===== config.mk =====
export PLATFORM = ihp-sg13g2
export DESIGN_NAME = serial_bcd_tx
export DESIGN_NICKNAME = d
export VERILOG_FILES = /design/src/rtl/serial_bcd_tx.sv
export SDC_FILE = /design/constraint.sdc
export NUM_CORES = 1
export LEC_CHECK = 0
export BUFFER_PORTS_ARGS = -buffer_cell sg13g2_buf_4
export CELL_PAD_IN_SITES_DETAIL_PLACEMENT = 0
export CELL_PAD_IN_SITES_GLOBAL_PLACEMENT = 1
export CORE_ASPECT_RATIO = 1.25
export CORE_MARGIN = 25
export CORE_UTILIZATION = 40
export CTS_CLUSTER_DIAMETER = 150
export CTS_CLUSTER_SIZE = 4
export DETAILED_ROUTE_END_ITERATION = 8
export GPL_TIMING_DRIVEN = 0
export PLACE_DENSITY_LB_ADDON = 0.1
export SLEW_MARGIN = 5
export SYNTH_ARGS = -nofsm -noshare
export SYNTH_HDL_FRONTEND = slang
export SYNTH_SLANG_ARGS = --single-unit
export TNS_END_PERCENT = 1

===== constraint.sdc =====
create_clock -name clk -period 1.5 [get_ports clk]
set_clock_uncertainty 0.1 [all_clocks]
set_input_delay 0.075 -clock clk [delete_from_list [all_inputs] [get_ports clk]]
set_output_delay 0.075 -clock clk [all_outputs]
set_load 0.01 [all_outputs]

===== src/rtl/serial_bcd_tx.sv =====
// Serialises {op, B, A} LSB-first on ser_en/ser_data after a BCD legality check on every digit.
// Frame starts the cycle after accept; req_ready stays low through the frame and the result-return gap.
module serial_bcd_tx #(
  parameter int DIGITS     = 4,
  parameter int GAP_CYCLES = 22,
  parameter int CNT_W      = 8
) (
  input  logic                clk,
  input  logic                rst,
  input  logic                req_valid,
  output logic                req_ready,
  input  logic [4*DIGITS-1:0] req_a,
  input  logic [4*DIGITS-1:0] req_b,
  input  logic                req_op,
  output logic                ser_en,
  output logic                ser_data,
  output logic                bad_req,
  output logic                busy,
  output logic [CNT_W-1:0]    frames_sent
);

  localparam int FRAME_BITS = 8*DIGITS + 1;
  localparam int BIT_W      = $clog2(FRAME_BITS);
  localparam int GAP_W      = $clog2(GAP_CYCLES);
  localparam logic [BIT_W-1:0] LAST_BIT = BIT_W'(FRAME_BITS - 1);
  localparam logic [GAP_W-1:0] LAST_GAP = GAP_W'(GAP_CYCLES - 1);

  typedef enum logic [1:0] {IDLE, SHIFT, GAP} state_t;

  typedef struct packed {
    logic                op;
    logic [4*DIGITS-1:0] b;
    logic [4*DIGITS-1:0] a;
  } frame_t;

  state_t                  state;
  logic [FRAME_BITS-1:0]   sreg;
  logic [BIT_W-1:0]        bit_cnt;
  logic [GAP_W-1:0]        gap_cnt;
  frame_t                  load;
  logic                    legal;

  assign load      = '{op: req_op, b: req_b, a: req_a};
  assign req_ready = (state == IDLE);
  // ser_data comes straight off the shift register flop, so it is still a registered output.
  assign ser_data  = sreg[0];

  always_comb begin
    legal = 1'b1;
    for (int d = 0; d < DIGITS; d++) begin
      if (req_a[4*d +: 4] > 4'd9 || req_b[4*d +: 4] > 4'd9)
        legal = 1'b0;
    end
  end

  always_ff @(posedge clk or posedge rst) begin
    if (rst) begin
      state       <= IDLE;
      sreg        <= '0;
      bit_cnt     <= '0;
      gap_cnt     <= '0;
      ser_en      <= 1'b0;
      bad_req     <= 1'b0;
      busy        <= 1'b0;
      frames_sent <= '0;
    end else begin
      bad_req <= 1'b0;
      case (state)
        IDLE: begin
          if (req_valid) begin
            if (legal) begin
              sreg    <= load;
              bit_cnt <= '0;
              ser_en  <= 1'b1;
              busy    <= 1'b1;
              state   <= SHIFT;
            end else begin
              bad_req <= 1'b1;
            end
          end
        end
        SHIFT: begin
          if (bit_cnt == LAST_BIT) begin
            sreg    <= '0;
            ser_en  <= 1'b0;
            gap_cnt <= '0;
            state   <= GAP;
          end else begin
            sreg    <= sreg >> 1;
            bit_cnt <= bit_cnt + BIT_W'(1);
          end
        end
        GAP: begin
          // The gap covers the ALU's serial result return before the next frame may start.
          if (gap_cnt == LAST_GAP) begin
            frames_sent <= frames_sent + CNT_W'(1);
            busy        <= 1'b0;
            state       <= IDLE;
          end else begin
            gap_cnt <= gap_cnt + GAP_W'(1);
          end
        end
        default: state <= IDLE;
      endcase
    end
  end

endmodule


# Yosys cells after proc, flatten, opt, wreduce, memory -nomap -nowiden
# Index checks and enable logic that the tools add are counted.
word_totals:
  regBits: 57
  in_bits: 36
op_classes:
  n_addsub: 3
  magnitude_cmp: 8
  eq_ne: 10
  n_mux: 29
  n_reduce_logical: 15
op_table:
  columns: ["cell", "n"]
  rows:
  - ["2-to-1 mux 33 bit", 2]
  - ["one-hot mux 33 bit (2 select lines)", 1]
  - ["> comparator 4 bit (second input constant)", 8]
  - ["2-to-1 mux 32 bit", 1]
  - ["2-to-1 mux 6 bit", 3]
  - ["AND reduction 4 bit", 4]
  - ["one-hot mux 6 bit (2 select lines)", 1]
  - ["2-to-1 mux 1 bit", 11]
  - ["2-to-1 mux 5 bit", 2]
  - ["inequality test 2 bit (second input constant)", 5]
  - ["one-hot mux 5 bit (2 select lines)", 1]
  - ["adder 8 x 1 -> 8 bit (second input constant)", 1]
  - ["2-to-1 mux 2 bit", 4]
  - ["adder 6 x 1 -> 6 bit (second input constant)", 1]
  - ["equality test 6 bit (second input constant)", 1]
  - ["one-hot mux 2 bit (3 select lines)", 1]
  - ["AND reduction 3 bit", 2]
  - ["nonzero test 2 bit", 3]
  - ["adder 5 x 1 -> 5 bit (second input constant)", 1]
  - ["equality test 5 bit (second input constant)", 1]
  - ["logical OR 1 bit", 4]
  - ["one-hot mux 1 bit (2 select lines)", 2]
  - ["equality test 2 x 1 -> 1 bit (second input constant)", 1]
  - ["equality test 2 bit (second input constant)", 1]
  - ["other kinds (3)", 3]

# Depth between registers and ports, before layout
# Gate-level depths: netlist (run 1).
logic_depth:
  depth_word: 9
  depth_mapped: 7

# Worst setup path before layout (run 1)
# OpenSTA, ideal clock, no wires.
synth_path:
  path_type: "flip-flop to flip-flop"
  start: "register gap_cnt[1]"
  end: "register frames_sent[7]"
  arrival_ns: 0.992
  required_time_ns: 1.277
  path_slack_ns: 0.285
  path_stages_with_launch: 6
  path_buffers: 0
  period_less_slack_ns: 1.215
  path_cell_list: "dfrbpq_1 nand2b_2 nor4_2 nand4_1 or2_1 xnor2_1"
synth_between:
  elab_chain_len: 2
synth_lines:
  columns: ["element", "line", "rtl"]
  rows:
  - ["start, declared", "39", "logic [GAP_W-1:0] gap_cnt;"]
  - ["start signal, assigned", "100", "gap_cnt <= gap_cnt + GAP_W'(1);"]
  - ["equality test 5 bit", "95", "if (gap_cnt == LAST_GAP) begin"]
  - ["AND reduction 2 bit (no source line)", null, null]
  - ["end signal, assigned", "96", "frames_sent <= frames_sent + CNT_W'(1);"]
  - ["end, declared", "19", "output logic [CNT_W-1:0] frames_sent"]
# No other way between the ends.
# A chain may end at the register's enable or synchronous reset.

# Final worst setup path (run 1)
layout_path:
  start: "register gap_cnt[0]"
  end: "register frames_sent[7]"
# Same word-level chain as after synthesis.

==> metrics.txt, run 1 <==
total global routing overflow 0; Yosys cell types 30; Worst-path clk slew 0.03 ns; DRC viols 0; GP Congestion 0.486; CTS tree built; synthesized instance count 273; CP startpoint gap_cnt[0]$_DFFE_PP0P_; Synth Net Count 309; final setup fails 0; # fillers 677; share of layout cells above drive strength 1 0.298; Vias per Instance 5.93; Metal3 WL 4340 µm; CP max stage delay 0.39 ns; worst path buffer plus inverter count 0; instance area at placement 6020 µm²; outcome finished, violations left; dpl hpwl 7950 µm; Warnings, synthesis 1; register bit total from synthesis 57; Worst Setup End Kind flop; Final period util 0.956; Crit path required time 1.61 ns; Num CTS Buffers 17; Critical-path top delay cell nor4_2; crit start category flop; Peak Freq 697 MHz; CTS H-tree lvls 4; Worst Max-Slew Pin Slew 0.417 ns; DRT Metal2 WL 6410 µm; area fraction of the dominant cell type after synthesis 0.544; Design Area, Final 7090 µm²; failing checks fanout limit; fin. max-slew vios 0; Synth-to-Final Area Change 38.1%; worst vdd ir 8140 µV; Tot GR Track Use 0.0577; die area 26700 µm²; clock sink total 57; WS Path Type reg -> reg; post-synthesis sequential area ratio 0.544; Metal4 WL 173 µm; Setup TNS Final 0 ns; hold_sp req_b[7]; ANT cells 0; area leader, netlist dfrbpq_1; first-pass GRT wire length 17100 µm; maxcap violations 0; Tmin final 1.43 ns; io pins 49; Post-Route WL 10900 µm; via count 2408; FF-to-FF Start gap_cnt[0]$_DFFE_PP0P_; Tap Count 0; Final nets 437; Worst Path Arrival 1.54 ns; root buffer cell buf_4; commonest non-fill, non-tap cell in the layout buf_4; wire per inst 26.9 µm; Slew Limit Headroom 0.834; RSZ-0062 raised after global routing true; Crit Path Max Fanout 8; Worst path top cell family by delay simple AND/OR/NAND/NOR gates; antenna-violating nets left 0; core area 12600 µm²; Post-Syn Area 5130 µm²; Synth area leaders dfrbpq_1 54%, a21oi_2 7.9%, a22oi_1 6.3%; vias in the first global route 2517; HP Class in -> reg; TritonRoute pass-1 iters 4; Syn Area/Cell 18.8 µm²; Buffers on Ports 48; Die Wd 151 µm; Starting Density 0.408; num rows 33; Power Density 725 nW/µm²; CTS max path bufs 2; pins over their fanout limit 1; largest net degree at the start of global routing 17; Clock Latency Late Sink 0.33 ns; Static Leak 402 nW; crit-path cells nand2_1 -> nor4_2 -> nand4_1 -> or2_1 -> xnor2_1; Die Height 177 µm; most frequent cells in the layout 60 x buf_4, 56 x dfrbpq_1, 34 x nor2_1, 34 x dlygate4sd3_1, 30 x a22oi_1; initial antenna violation count 0; Final Hold Viols 0; Reg2Reg Setup Slack 0.07 ns; number of DRC markers in iteration 0 140
## final timing paths
path / endpoint / depth (start not counted)
max in group asynchronous: sreg[3]$_DFFE_PP0P_ / 5
hold / removal: ser_en$_DFFE_PP0P_ / 5
hold reg to reg: frames_sent[7]$_DFFE_PP0P_ / 1
min in group asynchronous: frames_sent[7]$_DFFE_PP0P_ / 3
setup / recovery: frames_sent[7]$_DFFE_PP0P_ / 5
setup reg to reg: frames_sent[7]$_DFFE_PP0P_ / 5
## worst reg2reg max path: stages, from the launching register on
cell      delay [ns]
dfrbpq_1        0.23
nand2_1         0.11
nor4_2          0.39
nand4_1         0.24
or2_1           0.16
xnor2_1         0.09
## cell usage after synthesis
library cell / count
a21o_1: 2
buf_2: 4
nor3_1: 6
or2_1: 3
nand4_1: 4
buf_4: 5
inv_1: 9
a21oi_1: 2
xnor2_1: 10
o21ai_1: 20
and4_1: 1
nor2_1: 34
a221oi_1: 1
and2_1: 1
nor4_1: 3
xor2_1: 3
buf_16: 4
nor2b_1: 1
dfrbpq_1: 57
nor4_2: 1
nand3_1: 17
or4_1: 1
nand2_1: 14
buf_1: 5
a22oi_1: 30
a21oi_2: 28
nand2b_2: 1
nand2b_1: 4
or3_1: 1
nand3b_1: 1
## flip-flops by register name, indices dropped and copies added (netlist names)
register / cells
gap_cnt: 5
state: 2
bad_req: 1
sreg: 33
busy: 1
bit_cnt: 6
ser_en: 1
frames_sent: 8
## final cells by class
type | instances | area (µm²) | share of cell area
clock buffer | 17 | 392 | 0.0553
buffer | 18 | 328 | 0.0463
inverter | 9 | 49.0 | 0.00691
clock inverter | 7 | 38.1 | 0.00537
multi-input combinational | 189 | 1990 | 0.281
timing repair buffer | 109 | 1500 | 0.211
sequential | 57 | 2790 | 0.394
## stage by stage
step	power, mW	setup WS [ns]	util	cells	hold WS (ns)
2_1_floorplan	3.42	0.118	-	273	0.0891
3_3_place_gp	3.70	-0.378	0.464	321	0.165
3_5_place_dp	3.78	-0.418	0.479	347	0.168
4_1_cts	5.13	0.0213	0.559	406	0.0829
5_1_grt	5.39	-0.0197	0.564	406	0.0896
6_report	5.14	0.0662	0.564	406	0.0992
## layer usage
layer / global-route usage / vias to the layer above / part of all wire
Metal2: 0.162 / 1081 / 0.59
Metal1: - / 1290 / -
Metal4: 0.000682 / 0 / 0.016
Metal3: 0.0787 / 37 / 0.40
Metal5: 0 / - / 0
## logic make-up (layout without fill, tap and decap cells)
family          count (synthesis)  in the layout  share of synthesized area
compound gates                 83             83                      0.189
buf+inv                        27            160                     0.0732
xor+xnor                       13             13                     0.0368
flops                          57             57                      0.544
simple gates                   93             93                      0.157
## power by group
| group | internal, mW | switching (mW) |
|---|---|---|
| Clock | 0.816 | 0.455 |
| Sequential | 2.62 | 0.163 |
| Combinational | 0.561 | 0.526 |
## repair_timing
| item | CTS | global route |
|---|---|---|
| endpoints found under the setup margin | 30 | 31 |
| resized for setup | 7 | 12 |
| pin swaps | 1 | 6 |
| hold endpoints to repair | 34 | 0 |
| hold buffers | 34 | 0 |
| setup buffers | 1 | 0 |
Power figures use the tool's default switching activity.
==> inputs of run 2 (changes only) <==
--- a/config.mk
+++ b/config.mk
@@ -6,6 +6,7 @@
 export NUM_CORES = 1
 export LEC_CHECK = 0
 export BUFFER_PORTS_ARGS = -buffer_cell sg13g2_buf_4
+export CAP_MARGIN = 5
 export CELL_PAD_IN_SITES_DETAIL_PLACEMENT = 0
 export CELL_PAD_IN_SITES_GLOBAL_PLACEMENT = 1
 export CORE_ASPECT_RATIO = 1.25
@@ -16,6 +17,7 @@
 export DETAILED_ROUTE_END_ITERATION = 8
 export GPL_TIMING_DRIVEN = 0
 export PLACE_DENSITY_LB_ADDON = 0.1
+export RECOVER_POWER = 50
 export SLEW_MARGIN = 5
 export SYNTH_ARGS = -nofsm -noshare
 export SYNTH_HDL_FRONTEND = slang
==> run 2 against run 1 <==
Against the previous run:
- the flow still finishes with violations (fanout limit)
- register-to-register slack hardly changed
- sequential power is essentially flat
- die area stayed put
- global-route usage unchanged
- largest cell class unchanged
- highest routed layer unchanged
==> metrics.txt, run 2 (synthesis results as in run 1) <==
outcome finished, violations left; failing checks fanout limit; worst vdd ir 8140 µV; pins over their fanout limit 1; Critical-path top delay cell nor4_2; worst path buffer plus inverter count 0; Slew Limit Headroom 0.834; Die Height 177 µm; Crit Path Max Fanout 8; Synth-to-Final Area Change 37.7%; Worst-path clk slew 0.03 ns; RSZ-0062 raised after global routing true; die area 26700 µm²; Layout Cells excl Fill 406; root buffer cell buf_4; # fillers 678; dpl hpwl 7950 µm; Tap Count 0; Tmin final 1.43 ns; Worst Setup End Kind flop; most frequent cells in the layout 56 x dfrbpq_1, 49 x buf_4, 34 x nor2_1, 34 x dlygate4sd3_1, 30 x a22oi_1; DRC viols 0; share of layout cells above drive strength 1 0.271; total global routing overflow 0; Reg2Reg Setup Slack 0.07 ns; Starting Density 0.408; HP Class in -> reg; Clock Latency Late Sink 0.33 ns; largest net degree at the start of global routing 17; Static Leak 402 nW; Final nets 437; area of the multi-input gates 1990 µm²; WHS Path Cells 5; clock sink total 57; CTS max path bufs 2; Post-Route WL 10900 µm; num rows 33; Crit path required time 1.61 ns; max reg flops 33; Die Wd 151 µm; terminating pin of the worst hold path ser_en$_DFFE_PP0P_; commonest non-fill, non-tap cell in the layout dfrbpq_1; Vias per Instance 5.95; fin. max-slew vios 0; crit-path cells nand2_1 -> nor4_2 -> nand4_1 -> or2_1 -> xnor2_1; final core occ 0.562; wire per inst 26.9 µm; ANT cells 0; antenna-violating nets left 0; cell depth of the worst flop-to-flop path 5; maxcap violations 0; hold_sp req_b[7]; Final Hold Viols 0; io pins 49; crit start category flop; Final period util 0.955; CP max stage delay 0.39 ns; Regs by FF count sreg x33, frames_sent x8, bit_cnt x6; Worst path top cell family by delay simple AND/OR/NAND/NOR gates; Num CTS Buffers 17; Most flops, register sreg; CTS tree built; Setup TNS Final 0 ns; vias in the first global route 2517; r2r endpoint frames_sent[7]$_DFFE_PP0P_; GP Congestion 0.486; core area 12600 µm²; TritonRoute pass-1 iters 4; FF-to-FF Start gap_cnt[0]$_DFFE_PP0P_; first-pass GRT wire length 17100 µm; Reg area 2790 µm²; Peak Freq 698 MHz; Power Density 726 nW/µm²; CTS H-tree lvls 4; Buffers on Ports 48; Worst Max-Slew Pin Slew 0.415 ns; via count 2415; WS Path Type reg -> reg; Post-Place Cells 347; Worst Path Arrival 1.54 ns; number of DRC markers in iteration 0 142; final setup fails 0; initial antenna violation count 0; Tot GR Track Use 0.0577
## run 2: cell count changes in the layout (fill, tap and decap cells not counted), sizes merged
cell	change
buf	-8
dlygate4sd2	+8
## run 2: per-layer routing
layer / wire [µm] / vias up / global-route usage
Metal1: - / 1290 / -
Metal2: 6420 / 1088 / 0.162
Metal3: 4340 / 37 / 0.0787
Metal4: 179 / 0 / 0.000682
Metal5: 0 / - / 0
## run 2: area by class of cell
type,count,area share
Timing Repair Buffer,109,0.208
Clock buffer,17,0.0554
Buffer,18,0.0465
Inverter,9,0.00693
Sequential cell,57,0.395
Multi-Input combinational cell,189,0.282
Clock inverter,7,0.00539
## run 2: worst max-delay path by stage
stage	start	to	depth (start not counted)
after global placement	rst	sreg[25]$_DFFE_PP0P_	2
after CTS	state[1]$_DFFE_PP0P_	sreg[1]$_DFFE_PP0P_	9
after floorplan	rst	bad_req$_DFF_PP0_	1
after detailed placement	req_a[2]	sreg[6]$_DFFE_PP0P_	10
after global routing	bit_cnt[0]$_DFFE_PP0P_	sreg[15]$_DFFE_PP0P_	8
final	gap_cnt[0]$_DFFE_PP0P_	frames_sent[7]$_DFFE_PP0P_	5
## run 2: what timing repair did
action	4_1_cts	5_1_grt
hold buffers	34	0
pin swaps	1	6
setup buffers	1	0
endpoints found under the hold margin	34	0
setup endpoints to repair	30	31
gates resized for setup	7	12
## run 2: through the flow
stage	hold WS, ns	cell area (µm²)	setup WS [ns]	total power [mW]
after detailed placement	0.168	6020	-0.418	3.78
after floorplan	0.0891	5130	0.118	3.42
final	0.0992	7070	0.0679	5.13
after global routing	0.0896	7070	-0.0197	5.38
after global placement	0.165	5830	-0.378	3.70
after CTS	0.0829	7030	0.0213	5.13
## run 2: where the power goes
group / internal, mW / switching (mW) / total [mW]
Combinational: 0.553 / 0.526 / 1.08
Clock: 0.816 / 0.456 / 1.27
Sequential: 2.62 / 0.162 / 2.78
## run 2: worst register-to-register path, delay by kind of cell (launching register included)
family                    cells  stage delay, ns
xor gates and xnor gates      1            0.09
DFF                           1            0.23
and+or+nand+nor               4            0.90
==> inputs of run 3 (changes only) <==
--- a/config.mk
+++ b/config.mk
@@ -8,10 +8,10 @@
 export BUFFER_PORTS_ARGS = -buffer_cell sg13g2_buf_4
 export CAP_MARGIN = 5
 export CELL_PAD_IN_SITES_DETAIL_PLACEMENT = 0
-export CELL_PAD_IN_SITES_GLOBAL_PLACEMENT = 1
+export CELL_PAD_IN_SITES_GLOBAL_PLACEMENT = 2
 export CORE_ASPECT_RATIO = 1.25
 export CORE_MARGIN = 25
-export CORE_UTILIZATION = 40
+export CORE_UTILIZATION = 35
 export CTS_CLUSTER_DIAMETER = 150
 export CTS_CLUSTER_SIZE = 4
 export DETAILED_ROUTE_END_ITERATION = 8
==> constraint.sdc (replaced) <==
create_clock -name clk -period 1.2 [get_ports clk]
set_clock_uncertainty 0.1 [all_clocks]
set_input_delay 0.06 -clock clk [delete_from_list [all_inputs] [get_ports clk]]
set_output_delay 0.06 -clock clk [all_outputs]
set_load 0.01 [all_outputs]
==> run 3 against run 2 <==
Against the previous run:
- the run ends with fanout limit, setup timing unresolved
- critical endpoint is now sreg[25]$_DFFE_PP0P_
- final cell count is 2.0% higher
- combinational power is 65% higher
- via count is 2.7% lower
==> metrics.txt, run 3 (synthesis results as in run 1) <==
RSZ-0062 raised after global routing true; wire per inst 26.6 µm; Post-Place Cells 347; Reg2Reg Setup Slack -0.04 ns; WS Path Type reg -> reg; Die Height 185 µm; via count 2349; CTS tree built; fin. max-slew vios 0; Tmin final 1.24 ns; r2r endpoint sreg[25]$_DFFE_PP0P_; failing checks fanout limit, setup timing; worst path buffer plus inverter count 5; clock sink total 57; FF-to-FF Start state[1]$_DFFE_PP0P_; Num CTS Buffers 17; largest net degree at the start of global routing 17; initial antenna violation count 0; Regs by FF count sreg x33, frames_sent x8, bit_cnt x6; share of layout cells above drive strength 1 0.336; Design Area, Final 7490 µm²; antenna-violating nets left 0; outcome finished, violations left; Final Hold Viols 0; Final period util 1.03; Starting Density 0.361; Worst-path clk slew 0.03 ns; commonest non-fill, non-tap cell in the layout buf_4; Worst Path Arrival 1.35 ns; worst vdd ir 6010 µV; crit-path cells nand2b_1 -> or4_1 -> buf_4 -> buf_16 -> buf_8 -> buf_16 -> buf_8 -> a21oi_2; root buffer cell buf_4; HP Class in -> async; maxcap violations 0; first-pass GRT wire length 17500 µm; core area 14200 µm²; Most flops, register sreg; Worst path top cell family by delay buffers and inverters; Layout Cells excl Fill 414; setup ws final -0.0351 ns; final setup fails 23; Crit path required time 1.31 ns; instance area at placement 6020 µm²; Clock Latency Late Sink 0.33 ns; DRC viols 0; max reg flops 33; GP Congestion 0.480; Buffers on Ports 48; Static Leak 489 nW; most frequent cells in the layout 55 x buf_4, 51 x dfrbpq_1, 34 x nor2_1, 34 x dlygate4sd3_1; ANT cells 0; die area 29400 µm²; Vias per Instance 5.67; Peak Freq 810 MHz; number of DRC markers in iteration 0 100; CTS H-tree lvls 4; CTS max path bufs 2; io pins 49; Tap Count 0; pins over their fanout limit 1; total global routing overflow 0; Critical-path top delay cell or4_1; Tot GR Track Use 0.0556; num rows 35; critical path depth in cells 8; Final nets 445; Post-Route WL 11000 µm; CP max stage delay 0.21 ns; TritonRoute pass-1 iters 4; Crit Path Max Fanout 8; Worst Max-Slew Pin Slew 0.317 ns; Worst Setup End Kind flop; # fillers 791; crit start category flop; CP startpoint state[1]$_DFFE_PP0P_; dpl hpwl 8130 µm; cell depth of the worst flop-to-flop path 8; Die Wd 158 µm; Slew Limit Headroom 0.874; Power Density 915 nW/µm²; vias in the first global route 2635; Synth-to-Final Area Change 45.9%
-- run 3: area by class of cell --
class	count	area, µm²	share of cell area
clock inverters	7	38.1	0.00509
multi-input cells	189	2010	0.269
flip-flops and latches	57	2800	0.374
repair buffers	118	1800	0.241
clock buffers	17	392	0.0523
inverters	9	49.0	0.00654
plain buffers	17	392	0.0523
-- run 3: how the worst max path moves through the flow --
stage                                       endpoint  slack, ns
final                           sreg[25]$_DFFE_PP0P_      -0.04
after global routing             sreg[6]$_DFFE_PP0P_      -0.11
after CTS                        sreg[6]$_DFFE_PP0P_      -0.02
after detailed placement        sreg[26]$_DFFE_PP0P_      -0.80
after global placement           sreg[0]$_DFFE_PP0P_      -0.43
after floorplan           frames_sent[7]$_DFFE_PP0P_      -0.01
-- run 3: power breakdown --
group / switching [mW] / internal [mW] / total (mW)
Combinational: 0.724 / 1.06 / 1.78
Sequential: 0.192 / 3.29 / 3.49
Clock: 0.564 / 1.02 / 1.58
-- run 3: repair_timing --
action                     CTS  global route
setup endpoints to repair   48            47
resized for setup           56             9
hold endpoints to repair    34             0
pin swaps                   37            11
hold buffers                34             0
setup buffers               11             0
-- run 3: stage by stage --
step / setup slack [ns] / total power, mW / TNS (ns) / hold WS, ns / utilization
after global routing: -0.109 / 7.18 / -2.59 / 0.163 / 0.527
final: -0.0351 / 6.85 / -0.594 / 0.170 / 0.527
after floorplan: -0.0147 / 4.27 / -0.0898 / 0.0741 / -
after detailed placement: -0.804 / 4.73 / -28.17 / 0.149 / 0.423
after CTS: -0.0245 / 6.88 / -0.330 / 0.0238 / 0.522
after global placement: -0.434 / 4.64 / -12.72 / 0.152 / 0.410
-- run 3: routing by layer --
layer   share of wire  track usage  up-vias  wire length (µm)
Metal1              -            -     1308                 -
Metal2           0.59        0.149     1029              6530
Metal3           0.40       0.0811       12              4420
Metal4         0.0073            0        0                81
Metal5              0            0        -                 0
-- run 3: worst register-to-register path, delay by kind of cell, from the launching register on --
kind | cells | stage delay, ns
AND/OR/NAND/NOR | 2 | 0.32
buffers and inverters | 5 | 0.44
AO/OA/AOI/OAI | 1 | 0.06
flip-flops | 1 | 0.20
